The PDK used here is IHP SG13G2 with a modified .lib file: the timing, capacitance and power values were changed, while the .lef, .gds and wire RC files are unchanged. All results below are for the modified .lib, and differ from what the original PDK gives.

`src/rtl/serial_frame_tx.sv`:
```
// serial_frame_tx: framed LSB-first serial transmitter with start/busy handshake.
// Optional even parity bit between data and stop when SER_TX_PARITY_EN is defined.
module serial_frame_tx #(
  parameter int DATA_W = 8,
  parameter int BIT_CYCLES = 1
) (
  input  logic              CLK,
  input  logic              RST,
  input  logic              start,
  input  logic [DATA_W-1:0] dataIn,
  output logic              serOut,
  output logic              busy,
  output logic              shEn,
  output logic              Done
);
  localparam logic [2:0] IDLE = 3'd0, START = 3'd1, DATA = 3'd2, STOP = 3'd3;
`ifdef SER_TX_PARITY_EN
  localparam logic [2:0] PARITY = 3'd4;
`endif
  localparam logic [7:0] CMAX = 8'(BIT_CYCLES - 1);
  localparam logic [5:0] LAST = 6'(DATA_W - 1);
  logic [2:0] state, nState;
  logic [7:0] cnt, nCnt;
  logic [5:0] idx, nIdx;
  logic [DATA_W-1:0] shift, nShift;
  logic endBit;
`ifdef SER_TX_PARITY_EN
  logic par, nPar;
`endif
  always_comb begin
    endBit = cnt == CMAX;
    nState = state;
    nCnt = endBit ? 8'd0 : cnt + 8'd1;
    nIdx = idx;
    nShift = shift;
    case (state)
      IDLE: begin
        nCnt = 8'd0;
        if (start) begin
          nState = START;
          nShift = dataIn;
          nIdx = 6'd0;
        end
      end
      START: nState = endBit ? DATA : state;
      DATA: if (endBit) begin
        nShift = shift >> 1;
        nIdx = idx + 6'd1;
`ifdef SER_TX_PARITY_EN
        nState = idx == LAST ? PARITY : state;
`else
        nState = idx == LAST ? STOP : state;
`endif
      end
`ifdef SER_TX_PARITY_EN
      PARITY: nState = endBit ? STOP : state;
`endif
      default: nState = endBit ? IDLE : state;
    endcase
  end
`ifdef SER_TX_PARITY_EN
  // Parity is taken from the word at capture so it survives the shifting.
  assign nPar = (state == IDLE && start) ? ^dataIn : par;
`endif
  // Outputs are registered from next-state values so they line up with the state.
  always_ff @(posedge CLK) begin
    if (RST) begin
      state <= IDLE;
      cnt <= '0;
      idx <= '0;
      shift <= '0;
      serOut <= 1'b1;
      busy <= 1'b0;
      shEn <= 1'b0;
      Done <= 1'b0;
`ifdef SER_TX_PARITY_EN
      par <= 1'b0;
`endif
    end else begin
      state <= nState;
      cnt <= nCnt;
      idx <= nIdx;
      shift <= nShift;
      busy <= nState != IDLE;
      shEn <= nState == DATA;
      Done <= state == STOP && endBit;
`ifdef SER_TX_PARITY_EN
      par <= nPar;
      serOut <= nState == START ? 1'b0 : nState == DATA ? nShift[0] : nState == PARITY ? nPar : 1'b1;
`else
      serOut <= nState == START ? 1'b0 : nState == DATA ? nShift[0] : 1'b1;
`endif
    end
  end
endmodule

```
`config.mk`:
```
export PLATFORM = ihp-sg13g2
export DESIGN_NAME = serial_frame_tx
export DESIGN_NICKNAME = d
export VERILOG_FILES = /design/src/rtl/serial_frame_tx.sv
export SDC_FILE = /design/constraint.sdc
export NUM_CORES = 1
export LEC_CHECK = 0
export ABC_AREA = 1
export BUFFER_PORTS_ARGS = -buffer_cell sg13g2_buf_2
export CAP_MARGIN = 20
export CORE_ASPECT_RATIO = 0.8
export CORE_MARGIN = 20
export CORE_UTILIZATION = 52
export DETAILED_ROUTE_END_ITERATION = 7
export LIB_FILES = /design/modified/sg13g2_stdcell_typ_1p20V_25C.lib
export PLACE_DENSITY = 0.77
export SYNTH_ARGS = -nofsm -noshare
export SYNTH_HDL_FRONTEND = slang
export SYNTH_SLANG_ARGS = --single-unit
```
`constraint.sdc`:
```
create_clock -name CLK -period 0.8 [get_ports CLK]
set_input_delay 0.08 -clock CLK [delete_from_list [all_inputs] [get_ports CLK]]
set_output_delay 0.08 -clock CLK [all_outputs]
set_load 0.05 [all_outputs]
```
`ihp-sg13g2_excerpts/config.mk`:
```
# From ihp-sg13g2/config.mk (excerpt)
# The design's config.mk overrides what is set with ?=.
export DONT_USE_CELLS += \
sg13g2_lgcp_1 \
sg13g2_sighold \
sg13g2_slgcp_1 \
sg13g2_dfrbp_2
export IO_PLACER_V ?= Metal2
export IO_PLACER_H ?= Metal3
export MIN_ROUTING_LAYER    ?= Metal2
export MAX_ROUTING_LAYER    ?= Metal5
```
`ihp-sg13g2_excerpts/tech.lef`:
```
# From ihp-sg13g2/lef/sg13g2_tech.lef (excerpt)
LAYER Metal1
  TYPE ROUTING ;
  DIRECTION HORIZONTAL ;
  PITCH 0.42 ;
  WIDTH 0.16 ;
END Metal1
LAYER Metal2
  TYPE ROUTING ;
  DIRECTION VERTICAL ;
  PITCH 0.48 ;
  WIDTH 0.20 ;
END Metal2
LAYER Metal3
  TYPE ROUTING ;
  DIRECTION HORIZONTAL ;
  PITCH 0.42 ;
  WIDTH 0.20 ;
END Metal3
LAYER Metal4
  TYPE ROUTING ;
  DIRECTION VERTICAL ;
  PITCH 0.48 ;
  WIDTH 0.20 ;
END Metal4
LAYER Metal5
  TYPE ROUTING ;
  DIRECTION HORIZONTAL ;
  PITCH 0.42 ;
  WIDTH 0.20 ;
END Metal5
# From ihp-sg13g2/lef/sg13g2_stdcell.lef (excerpt)
SITE CoreSite
  CLASS CORE ;
  SIZE 0.48 BY 3.78 ;
END CoreSite
```
`ihp-sg13g2_excerpts/setRC.tcl`:
```
# From ihp-sg13g2/setRC.tcl (excerpt)
# Resistance in kohm and capacitance in pF, per um of wire. Final timing uses extracted values instead.
set_layer_rc -layer Metal2 -resistance 2.53519E-03 -capacitance 1.69121E-04
set_layer_rc -layer Metal3 -resistance 1.54329E-03 -capacitance 1.82832E-04
set_layer_rc -layer Metal4 -resistance 6.31424E-04 -capacitance 1.66454E-04
set_layer_rc -layer Metal5 -resistance 6.84051E-04 -capacitance 8.57431E-05
set_wire_rc -signal -resistance 2.07259E-03 -capacitance 1.73072E-04
set_wire_rc -clock -resistance 2.48603E-03 -capacitance 1.44812E-04
```
`ihp-sg13g2_excerpts/modified/cells.lib`:
```
/* modified .lib: these are not the original PDK's values */
/* Excerpt of the modified library that the flow read. It holds, for a selection of cell families,
   the type with the most instances after synthesis (run 1). It also covers part of the worst setup
   path after layout (run 1). Delay tables are given for some arcs of that path, cut to the rows and
   columns near its slews and loads. The other tables are samples, cut to their first index points.
   Other cells, attributes and tables are omitted. */
/* /design/modified/sg13g2_stdcell_typ_1p20V_25C.lib (modified) */
library (sg13g2_stdcell_typ_1p20V_25C) {
  delay_model : table_lookup;
  capacitive_load_unit (1,pf);
  leakage_power_unit : "1pW";
  time_unit : "1ns";
  voltage_unit : "1V";
  nom_voltage : 1.2;
  power_lut_template (POWER_7x7ds1) {
    variable_1 : input_transition_time;
    variable_2 : total_output_net_capacitance;
  }
  lu_table_template (TIMING_DELAY_7x7ds1) {
    variable_1 : input_net_transition;
    variable_2 : total_output_net_capacitance;
  }
  power_lut_template (passive_POWER_7x1ds1) {
    variable_1 : input_transition_time;
  }
  cell (sg13g2_a21oi_1) {
    area : 9.072;
    cell_leakage_power : 92.7264;
    pin (Y) {
      direction : "output";
      function : "!((A1*A2)+B1)";
      timing () {
        related_pin : "A2";
        timing_sense : negative_unate;
        timing_type : combinational;
        cell_rise (TIMING_DELAY_7x7ds1) {
          index_1 ("0.0186, 0.0966");
          index_2 ("0.001, 0.0234");
          values ( \
            "0.036264, 0.123058", \
            "0.0548622, 0.14496" \
          );
        }
      }
    }
    pin (A1) {
      direction : "input";
      capacitance : 0.00277281;
    }
    pin (A2) {
      direction : "input";
      capacitance : 0.00280553;
    }
    pin (B1) {
      direction : "input";
      capacitance : 0.00264803;
    }
  }
  cell (sg13g2_and3_1) {
    area : 12.7008;
    cell_leakage_power : 149.595;
    pin (X) {
      direction : "output";
      function : "(A*B*C)";
      timing () {
        related_pin : "A";
        timing_sense : positive_unate;
        timing_type : combinational;
        cell_rise (TIMING_DELAY_7x7ds1) {
          index_1 ("0.0186, 0.0966");
          index_2 ("0.001, 0.0234");
          values ( \
            "0.0638293, 0.117511", \
            "0.086407, 0.140451" \
          );
        }
      }
    }
    pin (A) {
      direction : "input";
      capacitance : 0.00233286;
    }
    pin (B) {
      direction : "input";
      capacitance : 0.00231326;
    }
    pin (C) {
      direction : "input";
      capacitance : 0.00232068;
    }
  }
  cell (sg13g2_buf_2) {
    area : 9.072;
    cell_leakage_power : 136.159;
    pin (X) {
      direction : "output";
      function : "A";
    }
    pin (A) {
      direction : "input";
      capacitance : 0.00196444;
    }
  }
  cell (sg13g2_buf_8) {
    area : 23.5872;
    pin (X) {
      direction : "output";
      function : "A";
      timing () {
        related_pin : "A";
        timing_sense : positive_unate;
        timing_type : combinational;
        cell_rise (TIMING_DELAY_7x7ds1) {
          index_1 ("0.0186, 0.0966");
          index_2 ("0.001, 0.1872, 0.312");
          values ( \
            "0.0597813, 0.137721, 0.184658", \
            "0.100236, 0.179434, 0.226212" \
          );
        }
      }
    }
    pin (A) {
      direction : "input";
      capacitance : 0.00642433;
    }
  }
  cell (sg13g2_dfrbpq_1) {
    area : 48.9888;
    cell_leakage_power : 280.784;
    pin (Q) {
      direction : "output";
      function : "IQ";
      timing () {
        related_pin : "CLK";
        timing_sense : non_unate;
        timing_type : rising_edge;
        cell_rise (TIMING_DELAY_7x7ds1) {
          index_1 ("0.0186, 0.0966, 0.174");
          index_2 ("0.001, 0.0234, 0.039");
          values ( \
            "0.167254, 0.237065, 0.283413", \
            "0.207455, 0.277881, 0.324353", \
            "0.234921, 0.305218, 0.351678" \
          );
        }
      }
    }
    pin (CLK) {
      direction : "input";
      capacitance : 0.00301895;
      internal_power () {
        rise_power (passive_POWER_7x1ds1) {
          index_1 ("0.0186, 0.0966, 0.174");
          values ( \
            "0.0101631, 0.00980766, 0.00983195" \
          );
        }
      }
    }
    pin (D) {
      direction : "input";
      capacitance : 0.00154739;
    }
    pin (RESET_B) {
      direction : "input";
      capacitance : 0.00554446;
    }
    ff (IQ,IQN) {
      clear : "RESET_B'";
      clocked_on : "CLK";
      next_state : "D";
    }
  }
  cell (sg13g2_inv_1) {
    area : 5.4432;
    cell_leakage_power : 42.2121;
    pin (Y) {
      direction : "output";
      function : "!(A)";
      timing () {
        related_pin : "A";
        timing_sense : negative_unate;
        timing_type : combinational;
        cell_rise (TIMING_DELAY_7x7ds1) {
          index_1 ("0.0186, 0.0966, 0.174");
          index_2 ("0.001, 0.0234, 0.039");
          values ( \
            "0.0211816, 0.0874438, 0.131981", \
            "0.0410284, 0.1312, 0.177512", \
            "0.0509431, 0.165861, 0.217574" \
          );
        }
      }
    }
    pin (A) {
      direction : "input";
      capacitance : 0.00232263;
    }
  }
  cell (sg13g2_nand2_1) {
    area : 7.2576;
    cell_leakage_power : 50.3723;
    pin (Y) {
      direction : "output";
      function : "!(A*B)";
      timing () {
        related_pin : "A";
        timing_sense : negative_unate;
        timing_type : combinational;
        cell_fall (TIMING_DELAY_7x7ds1) {
          index_1 ("0.0186, 0.0966, 0.174");
          index_2 ("0.001, 0.0234");
          values ( \
            "0.0205015, 0.0844166", \
            "0.0359932, 0.112607", \
            "0.0447254, 0.136815" \
          );
        }
      }
      internal_power () {
        related_pin : "B";
        rise_power (POWER_7x7ds1) {
          index_1 ("0.0186, 0.0966");
          index_2 ("0.001, 0.0234, 0.039");
          values ( \
            "0.00151534, 0.00162995, 0.00161078", \
            "0.00139683, 0.0015242, 0.00152824" \
          );
        }
      }
    }
    pin (A) {
      direction : "input";
      capacitance : 0.00236646;
    }
    pin (B) {
      direction : "input";
      capacitance : 0.00244206;
    }
  }
  cell (sg13g2_nand2_2) {
    area : 10.8864;
    pin (Y) {
      direction : "output";
      function : "!(A*B)";
      timing () {
        related_pin : "A";
        timing_sense : negative_unate;
        timing_type : combinational;
        cell_fall (TIMING_DELAY_7x7ds1) {
          index_1 ("0.0186, 0.0966, 0.174");
          index_2 ("0.001, 0.0468");
          values ( \
            "0.0188761, 0.0873712", \
            "0.0330917, 0.115522", \
            "0.0411124, 0.139973" \
          );
        }
      }
    }
    pin (A) {
      direction : "input";
      capacitance : 0.00458513;
    }
    pin (B) {
      direction : "input";
      capacitance : 0.00468477;
    }
  }
  cell (sg13g2_nor2_1) {
    area : 7.2576;
    cell_leakage_power : 53.9003;
    pin (Y) {
      direction : "output";
      function : "!(A+B)";
      internal_power () {
        related_pin : "B";
        rise_power (POWER_7x7ds1) {
          index_1 ("0.0186, 0.0966");
          index_2 ("0.001, 0.0234");
          values ( \
            "0.00178203, 0.00211535", \
            "0.00171549, 0.00191327" \
          );
        }
      }
    }
    pin (A) {
      direction : "input";
      capacitance : 0.00301027;
    }
    pin (B) {
      direction : "input";
      capacitance : 0.00288987;
    }
  }
  cell (sg13g2_nor2_2) {
    area : 10.8864;
    pin (Y) {
      direction : "output";
      function : "!(A+B)";
      timing () {
        related_pin : "B";
        timing_sense : negative_unate;
        timing_type : combinational;
        cell_fall (TIMING_DELAY_7x7ds1) {
          index_1 ("0.0186, 0.0966");
          index_2 ("0.001, 0.0234");
          values ( \
            "0.0116567, 0.0280901", \
            "0.0227936, 0.0513594" \
          );
        }
      }
    }
    pin (A) {
      direction : "input";
      capacitance : 0.00574529;
    }
    pin (B) {
      direction : "input";
      capacitance : 0.00554828;
    }
  }
  cell (sg13g2_o21ai_1) {
    area : 9.072;
    cell_leakage_power : 96.2464;
    pin (Y) {
      direction : "output";
      function : "!((A1+A2)*B1)";
      timing () {
        related_pin : "A1";
        timing_sense : negative_unate;
        timing_type : combinational;
        cell_rise (TIMING_DELAY_7x7ds1) {
          index_1 ("0.0186, 0.0966");
          index_2 ("0.001, 0.0234");
          values ( \
            "0.0541416, 0.181138", \
            "0.0772321, 0.207386" \
          );
        }
      }
    }
    pin (A1) {
      direction : "input";
      capacitance : 0.00333783;
    }
    pin (A2) {
      direction : "input";
      capacitance : 0.00330719;
    }
    pin (B1) {
      direction : "input";
      capacitance : 0.00317753;
    }
  }
  cell (sg13g2_tiehi) {
    area : 7.2576;
    cell_leakage_power : 44.1302;
    pin (L_HI) {
      direction : "output";
      function : "1";
    }
  }
}
```
The following results are with the modified .lib, not the original.
=== Yosys cells after proc, flatten, opt, wreduce, memory -nomap -nowiden ===
Cells that the tools add are included.

* Add/subtract/negate cells: 2
* Equality and inequality tests: 8
* Muxes and demuxes: 14
* Reductions and logical operators: 7

{| class="wikitable"
|+ Operators by type and width
! operator !! number
|-
| 8-bit two-way mux || 2
|-
| 8-bit case mux with 2 select lines || 1
|-
| 3-bit two-way mux || 5
|-
| 6-bit two-way mux || 2
|-
| 6-bit case mux with 2 select lines || 1
|-
| 3-bit by 2-bit equality test with 1-bit output, second input constant || 3
|-
| 3-bit case mux with 3 select lines || 1
|-
| 8-bit by 1-bit adder with 8-bit output, second input constant || 1
|-
| 8-bit zero test || 1
|-
| 6-bit by 1-bit adder with 6-bit output, second input constant || 1
|-
| 3-bit by 1-bit equality test with 1-bit output, second input constant || 2
|-
| 6-bit by 3-bit equality test with 1-bit output, second input constant || 1
|-
| 2-bit inequality test, second input constant || 2
|-
| 3-bit zero test || 1
|-
| 3-bit AND reduction || 1
|-
| 3-bit nonzero test || 1
|-
| 3-bit OR reduction || 1
|-
| 1-bit two-way mux || 2
|-
| 2-bit nonzero test || 1
|-
| 1-bit logical AND || 1
|}

* Register bits after elaboration: 29
* Output and inout bits: 4
* Logic and storage cells: 40

=== Depth between registers and ports, before layout ===
Gate-level depths: netlist (run 1).

* Depth after elaboration: 7
* Gate-level depth with buffers: 10

=== Worst setup path after synthesis (run 1) ===
Ideal clock, no wire load.

* Kind: reg-to-reg
* Start point: reg state[1]
* End point: reg idx[5]
* Data arrival time: 0.547 ns
* Required time: 0.674 ns
* Slack: 0.127 ns
* Cell stages (with the launch flop): 10
* Path buffers: 0
* Period minus slack after synthesis: 0.673 ns
* Path through: dfrbpq_1 -> inv_4 -> nand2_2 -> nor2b_2 -> inv_4 -> nand2_2 -> inv_4 -> nand2_1 -> nor2b_1 -> nor2_2

* Word-level cells in the longest chain between the ends: 3
* Elaborated cells on any way between the ends: 7

{| class="wikitable"
|+ Ends and longest elaborated chain
! item !! RTL line !! text
|-
| start: declaration || 22 || <nowiki>logic [2:0] state, nState;</nowiki>
|-
| start signal: assignment || 80 || <nowiki>state <= nState;</nowiki>
|-
| 3-bit by 2-bit equality test with 1-bit output / 3-bit zero test (equally long branches) || 36 || <nowiki>case (state)</nowiki>
|-
| 2-bit inequality test (no line) / 2-bit nonzero test (equally long branches) || n/a ||
|-
| 3-bit AND reduction (no line) || n/a ||
|-
| end signal: assignment || 82 || <nowiki>idx <= nIdx;</nowiki>
|-
| end: declaration || 24 || <nowiki>logic [5:0] idx, nIdx;</nowiki>
|}

Parallel ways exist; a longest one is shown, timed or not.
A chain may end at the register's enable or synchronous reset.

=== Final worst setup path (run 1) ===
* Start point: reg state[2]
* End point: reg shift[4]

* Word-level cells in the longest chain between the ends: 3
* Elaborated cells on any way between the ends: 7

{| class="wikitable"
|+ Ends and longest elaborated chain
! item !! RTL line !! text
|-
| 3-bit by 2-bit equality test with 1-bit output / 3-bit zero test (equally long branches) || 36 ||
|-
| 2-bit inequality test (no line) / 2-bit nonzero test (equally long branches) || n/a ||
|-
| 3-bit AND reduction (no line) || n/a ||
|-
| end signal: assignment || 83 || <nowiki>shift <= nShift;</nowiki>
|-
| end: declaration || 25 || <nowiki>logic [DATA_W-1:0] shift, nShift;</nowiki>
|}

Parallel ways exist; a longest one is shown, timed or not.

=== Cells and area after synthesis (run 1), for the excerpt's cell types ===
{| class="wikitable"
|+ Instances and area
! library cell !! number !! area of all instances (µm²)
|-
| dfrbpq_1 || 29 || 1,420.7
|-
| nor2_1 || 27 || 196.0
|-
| nand2_1 || 24 || 174.2
|-
| inv_1 || 13 || 70.8
|-
| a21oi_1 || 10 || 90.7
|-
| nor2_2 || 5 || 54.4
|-
| nand2_2 || 4 || 43.5
|-
| buf_2 || 2 || 18.1
|-
| and3_1 || 1 || 12.7
|-
| o21ai_1 || 1 || 9.1
|-
| tiehi || 1 || 7.3
|-
| types not in the excerpt (12) || 46 || 458.8
|-
| total || 163 || 2,556.2
|}

=== Worst setup path after layout (run 1), arc by arc ===
Extracted parasitics: loads include the wires, and delays are computed at the effective capacitance, not at the whole load.

* Kind: reg-to-reg
* Clock arrival at the launching flip-flop: 0.2258 ns

{| class="wikitable"
|+ Arc by arc
! library cell !! pins !! edges !! wire delay to the input (ns) !! input transition (ns) !! output load (pF) !! cell delay (ns) !! output arrival (ns)
|-
| dfrbpq_1 || CLK to Q || rise to rise || 0.0000 || 0.0417 || 0.0171 || 0.2294 || 0.4552
|-
| nor2_2 || B to Y || rise to fall || 0.0003 || 0.0829 || 0.0093 || 0.0307 || 0.4862
|-
| inv_1 || A to Y || fall to rise || 0.0001 || 0.0208 || 0.0101 || 0.0490 || 0.5353
|-
| nor2_2 || B to Y || rise to fall || 0.0001 || 0.0491 || 0.0174 || 0.0314 || 0.5668
|-
| nand2_2 || A to Y || fall to rise || 0.0001 || 0.0233 || 0.0139 || 0.0275 || 0.5944
|-
| nand2_2 || A to Y || rise to fall || 0.0001 || 0.0283 || 0.0270 || 0.0604 || 0.6550
|-
| inv_4 || A to Y || fall to rise || 0.0001 || 0.0612 || 0.0270 || 0.0492 || 0.7044
|-
| buf_8 || A to X || rise to rise || 0.0003 || 0.0419 || 0.0142 || 0.0774 || 0.7820
|-
| nand2_1 || A to Y || rise to fall || 0.0000 || 0.0231 || 0.0032 || 0.0278 || 0.8098
|-
| a21oi_1 || A2 to Y || fall to rise || 0.0000 || 0.0230 || 0.0063 || 0.0580 || 0.8678
|}

* Data arrival time: 0.8679 ns
* Required time: 0.8924 ns
* Slack: 0.0245 ns

The following results are with the modified .lib, not the original.
==> flow_metrics.py, run 1 <==
metrics = {
    "synthesis": {
        "synth_cell_type_count": 23,
        "syn_area_um2": 2556,
        "yosysWarnings": 1,
        "synth_comb_area_leader": "simple AND/OR/NAND/NOR gates",
        "synth_compound_area_share_pct": 7.443,
        "postSynthCellCount": 163,
        "synth_xor_area_share_pct": 0,
        "synthSimpleGateAreaFrac_pct": 31.37,
        "yosysSeqAreaShare_pct": 55.58,
        "muxShareOfSynthArea_pct": 0,
        "ys_ff_latch": 29,
        "syn_area_per_cell_um2": 15.68,
    },
    "place": {
        "dp_cells": 207,
        "hpwl_um": 3046,
        "port_buffers": 14,
        "dpl-instance-area_um2": 2898,
        "place_congestion": 0.4949,
    },
    "floorplanning": {
        "core-area_um2": 4409,
        "die_h_um": 102.7,
        "fp.dieW_um": 118.4,
        "die_area_um2": 12160,
        "n_tap_cell": 0,
        "rows": 15,
        "start_util_pct": 57.98,
        "io-pin-count": 15,
    },
    "cts": {
        "clk_pin_slew_worst_paths_ns": 0.04,
        "tritoncts": "built",
        "cts_buffers": 9,
        "clk_path_buf_depth": 2,
        "clockRootBuffer": "buf_4",
        "cts.sinks": 29,
        "htree_levels": 3,
        "clock_latency_ns": 0.23,
    },
    "global_routing": {
        "grt-ovfl-total": 0,
        "grt_pass1_vias": 1161,
        "antenna_found_initial": 0,
        "grt_max_degree": 9,
        "grt_pass1_wl_um": 6480,
        "grt_usage_pct": 4.942,
    },
    "setup_path": {
        "crit_fanout": 7,
        "crit_arrival_ns": 0.87,
        "setup.worst_path.start_class": "flop",
        "critPathCaptureType": "flop",
        "critPathKind": "reg2reg",
        "required_ns": 0.89,
        "reg2reg_depth": 9,
    },
    "drt": {
        "drt_wl_total_um": 4158,
        "via_count": 1189,
        "first_pass_iters": 4,
        "wl_per_cell_um": 17.77,
        "route.detailed.drc": 0,
        "vias_per_cell": 5.081,
        "drt_iter0_markers": 59,
        "drtAntennaViolNets": 0,
    },
    "run": {
        "drv_cap": 0,
    },
    "cells_and_area": {
        "finalNetCount": 244,
        "final_cell_mix": "tiehi (29), nor2_1 (22), dfrbpq_1 (21)",
        "stdcell_count": 234,
        "antennaDiodeCount": 0,
        "n_fill_cell": 196,
        "final_util_pct": 74.28,
        "syn_to_final_growth_pct": 28.10,
        "fin_area_um2": 3275,
        "final_common_cell": "tiehi",
        "drive_above_1_share_pct": 29.06,
    },
    "timing": {
        "timing.fmax_ghz": 1.290,
        "fanout_violations": 0,
        "finalHoldViolations": 0,
        "setup_viol": 0,
        "clock_skew_ns": 0.006106,
        "period_needed_ns": 0.7755,
        "slew_headroom_pct": 93.08,
        "maxSlewViolCount": 0,
        "rsz0062_at_grt": "true",
        "tightest_slew_ns": 0.1735,
        "period_share_pct": 96.93,
        "setup_tns_ns": 0,
    },
    "worst_hold_path": {
        "holdPathStages": 2,
        "min_path_type": "in2reg",
    },
    "power_and_ir_drop": {
        "p_leak_uw": 0.06345,
        "power.total_uw": 2804,
        "p_per_area_nw_per_um2": 856.1,
        "vdd_drop_max_uv": 12050,
    },
    "run_status": {
        "status": "finished, final reports clean",
    },
}
[kinds of logic (layout without fill, tap and decap cells)]
| kind of cell | after synthesis | in the layout |
|---|---|---|
| AO/OA/AOI/OAI | 19 | 19 |
| buffers and inverters | 20 | 63 |
| other | 1 | 29 |
| AND/OR/NAND/NOR | 94 | 94 |
| flip-flops | 29 | 29 |
[metal layers]
| metal | global-route usage [%] | vias to the layer above | routed length (um) |
|---|---|---|---|
| Metal2 | 11.99 | 505 | 2105 |
| Metal1 | - | 663 | - |
| Metal3 | 8.159 | 21 | 1899 |
| Metal5 | 0 | - | 0 |
| Metal4 | 0.07737 | 0 | 153 |
[power breakdown]
group / switching, uW / internal [uW]
sequential: 16.3 / 1860
combinational: 148 / 69.6
clock: 347 / 359
total: 512 / 2290
[synth_stat cells]
| cell | instances | area, um^2 |
|---|---|---|
| tiehi | 1 | 7.258 |
| nor2b_2 | 2 | 25.40 |
| nand2b_1 | 1 | 9.072 |
| and2_1 | 1 | 9.072 |
| nand3_1 | 5 | 45.36 |
| nor2_1 | 27 | 196.0 |
| nor3_2 | 2 | 32.66 |
| buf_1 | 1 | 7.258 |
| a22oi_1 | 7 | 75.94 |
| dfrbpq_1 | 29 | 1421 |
| nor3_1 | 13 | 117.9 |
| nand2_2 | 4 | 43.55 |
| buf_2 | 2 | 18.14 |
| nor2b_1 | 9 | 81.65 |
| and3_1 | 1 | 12.70 |
| o21ai_1 | 1 | 9.072 |
| inv_4 | 3 | 32.66 |
| inv_2 | 1 | 7.258 |
| nor2_2 | 5 | 54.43 |
| inv_1 | 13 | 70.76 |
| nand2_1 | 24 | 174.2 |
| a21oi_1 | 10 | 90.72 |
| a21oi_2 | 1 | 14.52 |
[area by class of cell]
type / instances / area, um^2 / area share (%)
tie: 29 / 210.5 / 6.427
sequential: 29 / 1435 / 43.82
inverter: 17 / 110.7 / 3.379
timing repair buffer: 34 / 301.2 / 9.197
clock buffer: 12 / 174.2 / 5.319
multi-input combinational: 113 / 1043 / 31.86
[state kept, by name, summed over array words and instances, names as in the netlist]
name,flops
Done,1
busy,1
cnt,8
idx,6
serOut,1
shEn,1
shift,8
state,3
[critical path, stage by stage (launching register included)]
cell,delay [ns]
dfrbpq_1,0.23
nor2_2,0.03
inv_1,0.05
nor2_2,0.03
nand2_2,0.03
nand2_2,0.06
inv_4,0.05
buf_8,0.08
nand2_1,0.03
a21oi_1,0.06
[path summary, 6_finish.rpt]
kind                  from  endpoint  slack, ns
hold reg to reg     cnt[0]    cnt[0]       0.26
setup reg to reg  state[2]  shift[4]       0.02
hold / removal         RST  shift[0]       0.02
setup / recovery  state[2]  shift[4]       0.02
[per-stage QoR]
stage                     hold WS (ns)  setup slack (ns)
after floorplan                 0.1724            0.1266
after global placement          0.2424           0.04226
after detailed placement        0.2439           0.01342
after CTS                     0.005756          0.002204
after global routing         -0.001666          -0.05017
final                          0.01722           0.02454
[what timing repair did]
action / 4_1_cts / 5_1_grt
hold endpoints to repair: 0 / 1
gates resized for setup: 1 / 23
pin swaps: 0 / 8
setup buffers: 0 / 14
endpoints found under the setup margin: 2 / 20
gates cloned: 0 / 0
hold buffers: 0 / 1
(Power assumes the default switching activity.)
==> run 2, diff against run 1 <==
Settings changed: ABC_AREA 1 to not set.
The following results are with the modified .lib, not the original.
==> flow_metrics.py, run 2 <==
metrics = {
    "run_status": {
        "status": "complete, but fails checks",
        "violations": "setup timing",
    },
    "floorplanning": {
        "die_h_um": 102.8,
        "start_util_pct": 57.83,
        "fp.dieW_um": 118.5,
        "core-area_um2": 4436,
        "die_area_um2": 12190,
        "io-pin-count": 15,
        "rows": 15,
        "n_tap_cell": 0,
    },
    "cells_and_area": {
        "antennaDiodeCount": 0,
        "multi_input_area_um2": 1061,
        "fin_area_um2": 3382,
        "seqCellArea_um2": 1428,
        "n_fill_cell": 198,
        "final_common_cell": "tiehi",
        "syn_to_final_growth_pct": 31.82,
        "final_util_pct": 76.24,
        "largest_registers": "cnt x8, shift x8, idx x6",
        "stdcell_count": 231,
        "final_cell_mix": "tiehi (29), buf_1 (27), dfrbpq_1 (25), buf_2 (25)",
        "finalNetCount": 237,
        "drive_above_1_share_pct": 24.24,
    },
    "timing": {
        "finalHoldViolations": 0,
        "fin_hold_ws_ns": 0.03482,
        "slew_headroom_pct": 93.82,
        "timing.fmax_ghz": 1.132,
        "fanout_violations": 0,
        "finalWorstSetupSlack_ns": -0.08367,
        "tightest_slew_ns": 0.1550,
        "setup_viol": 17,
        "period_needed_ns": 0.8837,
        "maxSlewViolCount": 0,
        "rsz0062_at_grt": "true",
        "clock_skew_ns": 0.006456,
        "period_share_pct": 110.5,
    },
    "synthesis": {
        "syn_area_um2": 2566,
        "synth_flop_cell": "dfrbpq_1",
        "syn_area_per_cell_um2": 18.07,
        "postSynthCellCount": 142,
        "ys_top_cells_by_count": "dfrbpq_1 (29), nor2_1 (17), a21oi_1 (16), nand2_1 (15), nand3_1 (8)",
        "muxShareOfSynthArea_pct": 0.7073,
        "synth.top_cell.area_share_pct": 55.38,
        "synth.area.top_cells": "dfrbpq_1 (55%), a21oi_1 (5.7%), nor2_1 (4.8%)",
        "yosysMostFrequentCell": "dfrbpq_1",
        "synth_cell_type_count": 26,
        "yosysWarnings": 1,
        "yosysSeqAreaShare_pct": 55.38,
        "synth_top_area_cell": "dfrbpq_1",
        "synth_comb_area_leader": "simple AND/OR/NAND/NOR gates",
        "synth_xor_area_share_pct": 6.224,
        "synth_compound_area_share_pct": 11.38,
        "ys_ff_latch": 29,
        "synthSimpleGateAreaFrac_pct": 21.57,
    },
    "cts": {
        "clockRootBuffer": "buf_4",
        "htree_levels": 3,
        "clock_latency_ns": 0.22,
        "cts_buffers": 9,
        "tritoncts": "built",
        "cts.sinks": 29,
        "clk_pin_slew_worst_paths_ns": 0.04,
        "clk_path_buf_depth": 2,
    },
    "drt": {
        "wl_metal2_um": 2411,
        "wl_per_cell_um": 19.62,
        "route.detailed.drc": 0,
        "first_pass_iters": 4,
        "dr_wl_metal4_um": 200,
        "drt_iter0_markers": 115,
        "drtAntennaViolNets": 0,
        "vias_per_cell": 5.442,
        "wl_metal3_um": 1920,
        "top_layer_used": "Metal4",
        "drt_wl_total_um": 4532,
        "via_count": 1257,
    },
    "setup_path": {
        "critPathCaptureType": "flop",
        "required_ns": 0.90,
        "crit_fanout": 5,
        "crit_arrival_ns": 0.98,
        "ff2ff_setup_slack_ns": -0.08,
        "setup.worst_path.start_class": "flop",
        "r2r_start": "cnt[0]",
        "reg2reg_depth": 5,
        "critPathKind": "reg2reg",
        "worstReg2RegEnd": "shEn",
    },
    "global_routing": {
        "grt-ovfl-total": 0,
        "grt_pass1_vias": 1256,
        "grt_pass1_wl_um": 7228,
        "grt_max_degree": 9,
        "grt_usage_pct": 5.454,
        "antenna_found_initial": 0,
    },
    "worst_hold_path": {
        "holdPathStages": 3,
        "min_path_type": "in2reg",
        "hold_end": "shift[6]",
        "min_from": "dataIn[6]",
    },
    "place": {
        "dpl-instance-area_um2": 3074,
        "dp_cells": 213,
        "hpwl_um": 3431,
        "port_buffers": 14,
        "place_ws_ns": -0.04576,
        "place_congestion": 0.5178,
    },
    "run": {
        "drv_cap": 0,
    },
    "power_and_ir_drop": {
        "vdd_drop_max_uv": 5812,
        "p_per_area_nw_per_um2": 849.7,
        "p_leak_uw": 0.06072,
    },
}
[run 2: cell count changes after synthesis, moves of 9 or more]
| cell | before | now |
|---|---|---|
| inv_1 | 13 | 4 |
| nor3_1 | 13 | 2 |
| nor2b_1 | 9 | 0 |
| nor2_1 | 27 | 17 |
| nand2_1 | 24 | 15 |
[run 2: critical path: stages, from the launching register on]
cell,delay [ns]
dfrbpq_2,0.21
nor4_2,0.14
nand2_2,0.06
a221oi_1,0.15
buf_2,0.13
and3_1,0.08
[run 2: area by class of cell]
| cell class | instances | area share, % |
|---|---|---|
| multi-input cells | 102 | 31.38 |
| clock buffers | 16 | 6.009 |
| tie cells | 29 | 6.223 |
| flip-flops and latches | 29 | 42.22 |
| repair buffers | 51 | 13.52 |
| inverters | 4 | 0.6438 |
[run 2: worst max-delay path by stage]
stage / from / to / cells past startpoint
after floorplan: cnt[4] / idx[2] / 6
after global placement: cnt[5] / shEn / 5
after detailed placement: cnt[3] / shEn / 5
after CTS: cnt[7] / shEn / 5
after global routing: cnt[0] / shEn / 5
final: cnt[0] / shEn / 5
[run 2: repair_timing]
item,in CTS,in global routing
setup endpoints to repair,16,28
setup buffers,1,2
pin swaps,7,12
gates resized for setup,5,18
hold buffers,1,0
endpoints found under the hold margin,1,0
[run 2: metal layers]
metal,track usage [%],vias to the layer above
Metal4,0.1161,0
Metal5,0,-
Metal2,14.12,551
Metal3,8.306,44
Metal1,-,662
[run 2: cell families (layout without fill, tap and decap cells)]
group / Yosys count / after routing
other: 1 / 29
buffers and inverters: 10 / 71
XOR/XNOR: 11 / 11
AND/OR/NAND/NOR: 61 / 61
flip-flops: 29 / 29
multiplexers: 1 / 1
AO/OA/AOI/OAI: 29 / 29
[run 2: report_power, final]
group / internal (uW) / switching [uW] / total, uW
registers: 1860 / 17.6 / 1880
logic: 79.6 / 151 / 230
clock network: 396 / 366 / 763
[run 2: metrics by stage]
stage,total power (uW),TNS (ns)
3_5_place_dp,2101,-0.3964
5_1_grt,2981,-1.552
6_report,2874,-0.6813
3_3_place_gp,2089,-0.1293
4_1_cts,2886,-0.4452
2_1_floorplan,2041,-0.07621
==> run 3, diff against run 2 <==
Settings changed: RECOVER_POWER set to 100.
The following results are with the modified .lib, not the original.
==> flow_metrics.py, run 3 (synthesis results as in run 2) <==
metrics = {
    "global_routing": {
        "grt_pass1_vias": 1256,
        "grt-ovfl-total": 0,
        "grt_pass1_wl_um": 7228,
        "grt_usage_pct": 5.454,
        "grt_max_degree": 9,
        "antenna_found_initial": 0,
    },
    "floorplanning": {
        "die_h_um": 102.8,
        "core-area_um2": 4436,
        "n_tap_cell": 0,
        "io-pin-count": 15,
        "rows": 15,
        "fp.dieW_um": 118.5,
        "start_util_pct": 57.83,
        "die_area_um2": 12190,
    },
    "drt": {
        "drtAntennaViolNets": 0,
        "drt_iter0_markers": 122,
        "dr_wl_metal4_um": 196,
        "wl_metal3_um": 1911,
        "route.detailed.drc": 0,
        "top_layer_used": "Metal4",
        "via_count": 1248,
        "wl_metal2_um": 2409,
        "first_pass_iters": 4,
        "drt_wl_total_um": 4517,
        "wl_per_cell_um": 19.55,
        "vias_per_cell": 5.403,
    },
    "cells_and_area": {
        "final_common_cell": "buf_1",
        "syn_to_final_growth_pct": 31.47,
        "largest_registers": "cnt x8, shift x8, idx x6",
        "n_fill_cell": 198,
        "antennaDiodeCount": 0,
        "finalNetCount": 237,
        "drive_above_1_share_pct": 22.08,
        "final_cell_mix": "buf_1 (31), tiehi (29), dfrbpq_1 (25)",
    },
    "setup_path": {
        "cp_top_family": "simple AND/OR/NAND/NOR gates",
        "critPathCaptureType": "flop",
        "crit_arrival_ns": 0.98,
        "crit_path_max_incr_delay_ns": 0.21,
        "crit_buf_inv": 1,
        "critPathKind": "reg2reg",
        "setup.worst_path.start_class": "flop",
        "path_cells": "nor4_2 -> nand2_2 -> a221oi_1 -> buf_2 -> and3_1",
        "crit_fanout": 5,
        "required_ns": 0.90,
        "slowest_stage": "dfrbpq_2",
    },
    "cts": {
        "clk_pin_slew_worst_paths_ns": 0.04,
        "tritoncts": "built",
        "cts.sinks": 29,
        "clock_latency_ns": 0.22,
        "clk_path_buf_depth": 2,
        "clockRootBuffer": "buf_4",
        "cts_buffers": 9,
        "htree_levels": 3,
    },
    "power_and_ir_drop": {
        "p_per_area_nw_per_um2": 851.0,
        "vdd_drop_max_uv": 5777,
        "p_leak_uw": 0.06105,
    },
    "timing": {
        "timing.fmax_ghz": 1.134,
        "setup_viol": 17,
        "rsz0062_at_grt": "true",
        "finalWorstSetupSlack_ns": -0.08160,
        "maxSlewViolCount": 0,
        "fanout_violations": 0,
        "finalHoldViolations": 0,
        "period_needed_ns": 0.8816,
        "tightest_slew_ns": 0.2342,
        "fin_hold_ws_ns": 0.03471,
        "slew_headroom_pct": 90.66,
        "period_share_pct": 110.2,
        "clock_skew_ns": 0.006453,
    },
    "run_status": {
        "status": "complete, but fails checks",
        "violations": "setup timing",
    },
    "place": {
        "place_ws_ns": -0.04576,
        "hpwl_um": 3431,
        "place_congestion": 0.5178,
        "port_buffers": 14,
    },
    "run": {
        "drv_cap": 0,
    },
    "worst_hold_path": {
        "min_path_type": "in2reg",
    },
}
run 3: changes by cell type in the layout (fill, tap and decap cells not counted):
cell,delta
buf_1,+4
buf_2,-4
or3_1,+1
or3_2,-1
run 3: final cells by class:
class / count / area (um^2) / share of cell area (%)
sequential: 29 / 1428 / 42.33
multi-input combinational: 102 / 1060 / 31.41
timing repair buffer: 51 / 450.0 / 13.34
tie: 29 / 210.5 / 6.240
clock buffer: 16 / 203.2 / 6.025
inverter: 4 / 21.77 / 0.6455
run 3: metal layers:
metal	vias up	GRT usage, %
Metal4	0	0.1161
Metal3	43	8.306
Metal2	542	14.12
Metal1	663	-
Metal5	-	0
run 3: final timing paths:
check	start	end	slack, ns	cells after the start
worst max-delay path	cnt[0]	shEn	-0.08	5
worst min-delay path	dataIn[6]	shift[6]	0.03	3
worst max register to register	cnt[0]	shEn	-0.08	5
worst min register to register	shift[1]	shift[1]	0.28	2
run 3: tightest hold or removal path, delay by kind of cell:
kind,cells,cell delay (ns)
buffers and inverters,1,0.06
AOI/OAI and AO/OA,2,0.09
run 3: through the flow:
| step | instance area, um^2 | utilization (%) | total power, uW | instances | TNS, ns |
|---|---|---|---|---|---|
| after CTS | 3326 | 74.97 | 2886 | 231 | -0.4452 |
| after global placement | 3074 | 69.28 | 2089 | 213 | -0.1293 |
| after global routing | 3373 | 76.03 | 2979 | 231 | -1.927 |
| final | 3373 | 76.03 | 2870 | 231 | -0.6615 |
| after detailed placement | 3074 | 69.28 | 2101 | 213 | -0.3964 |
| after floorplan | 2778 | - | 2041 | 170 | -0.07621 |
run 3: where the power goes:
part           switching, uW  internal [uW]  total, uW
Combinational            150           77.4        227
Sequential              17.5           1860       1880
Clock                    367            396        763
run 3: what timing repair did:
| item | 4_1_cts | 5_1_grt |
|---|---|---|
| setup buffers | 1 | 2 |
| hold buffers | 1 | 0 |
| hold endpoints to repair | 1 | 0 |
| endpoints found under the setup margin | 16 | 28 |
| resized for setup | 5 | 18 |
| pin swaps | 7 | 12 |
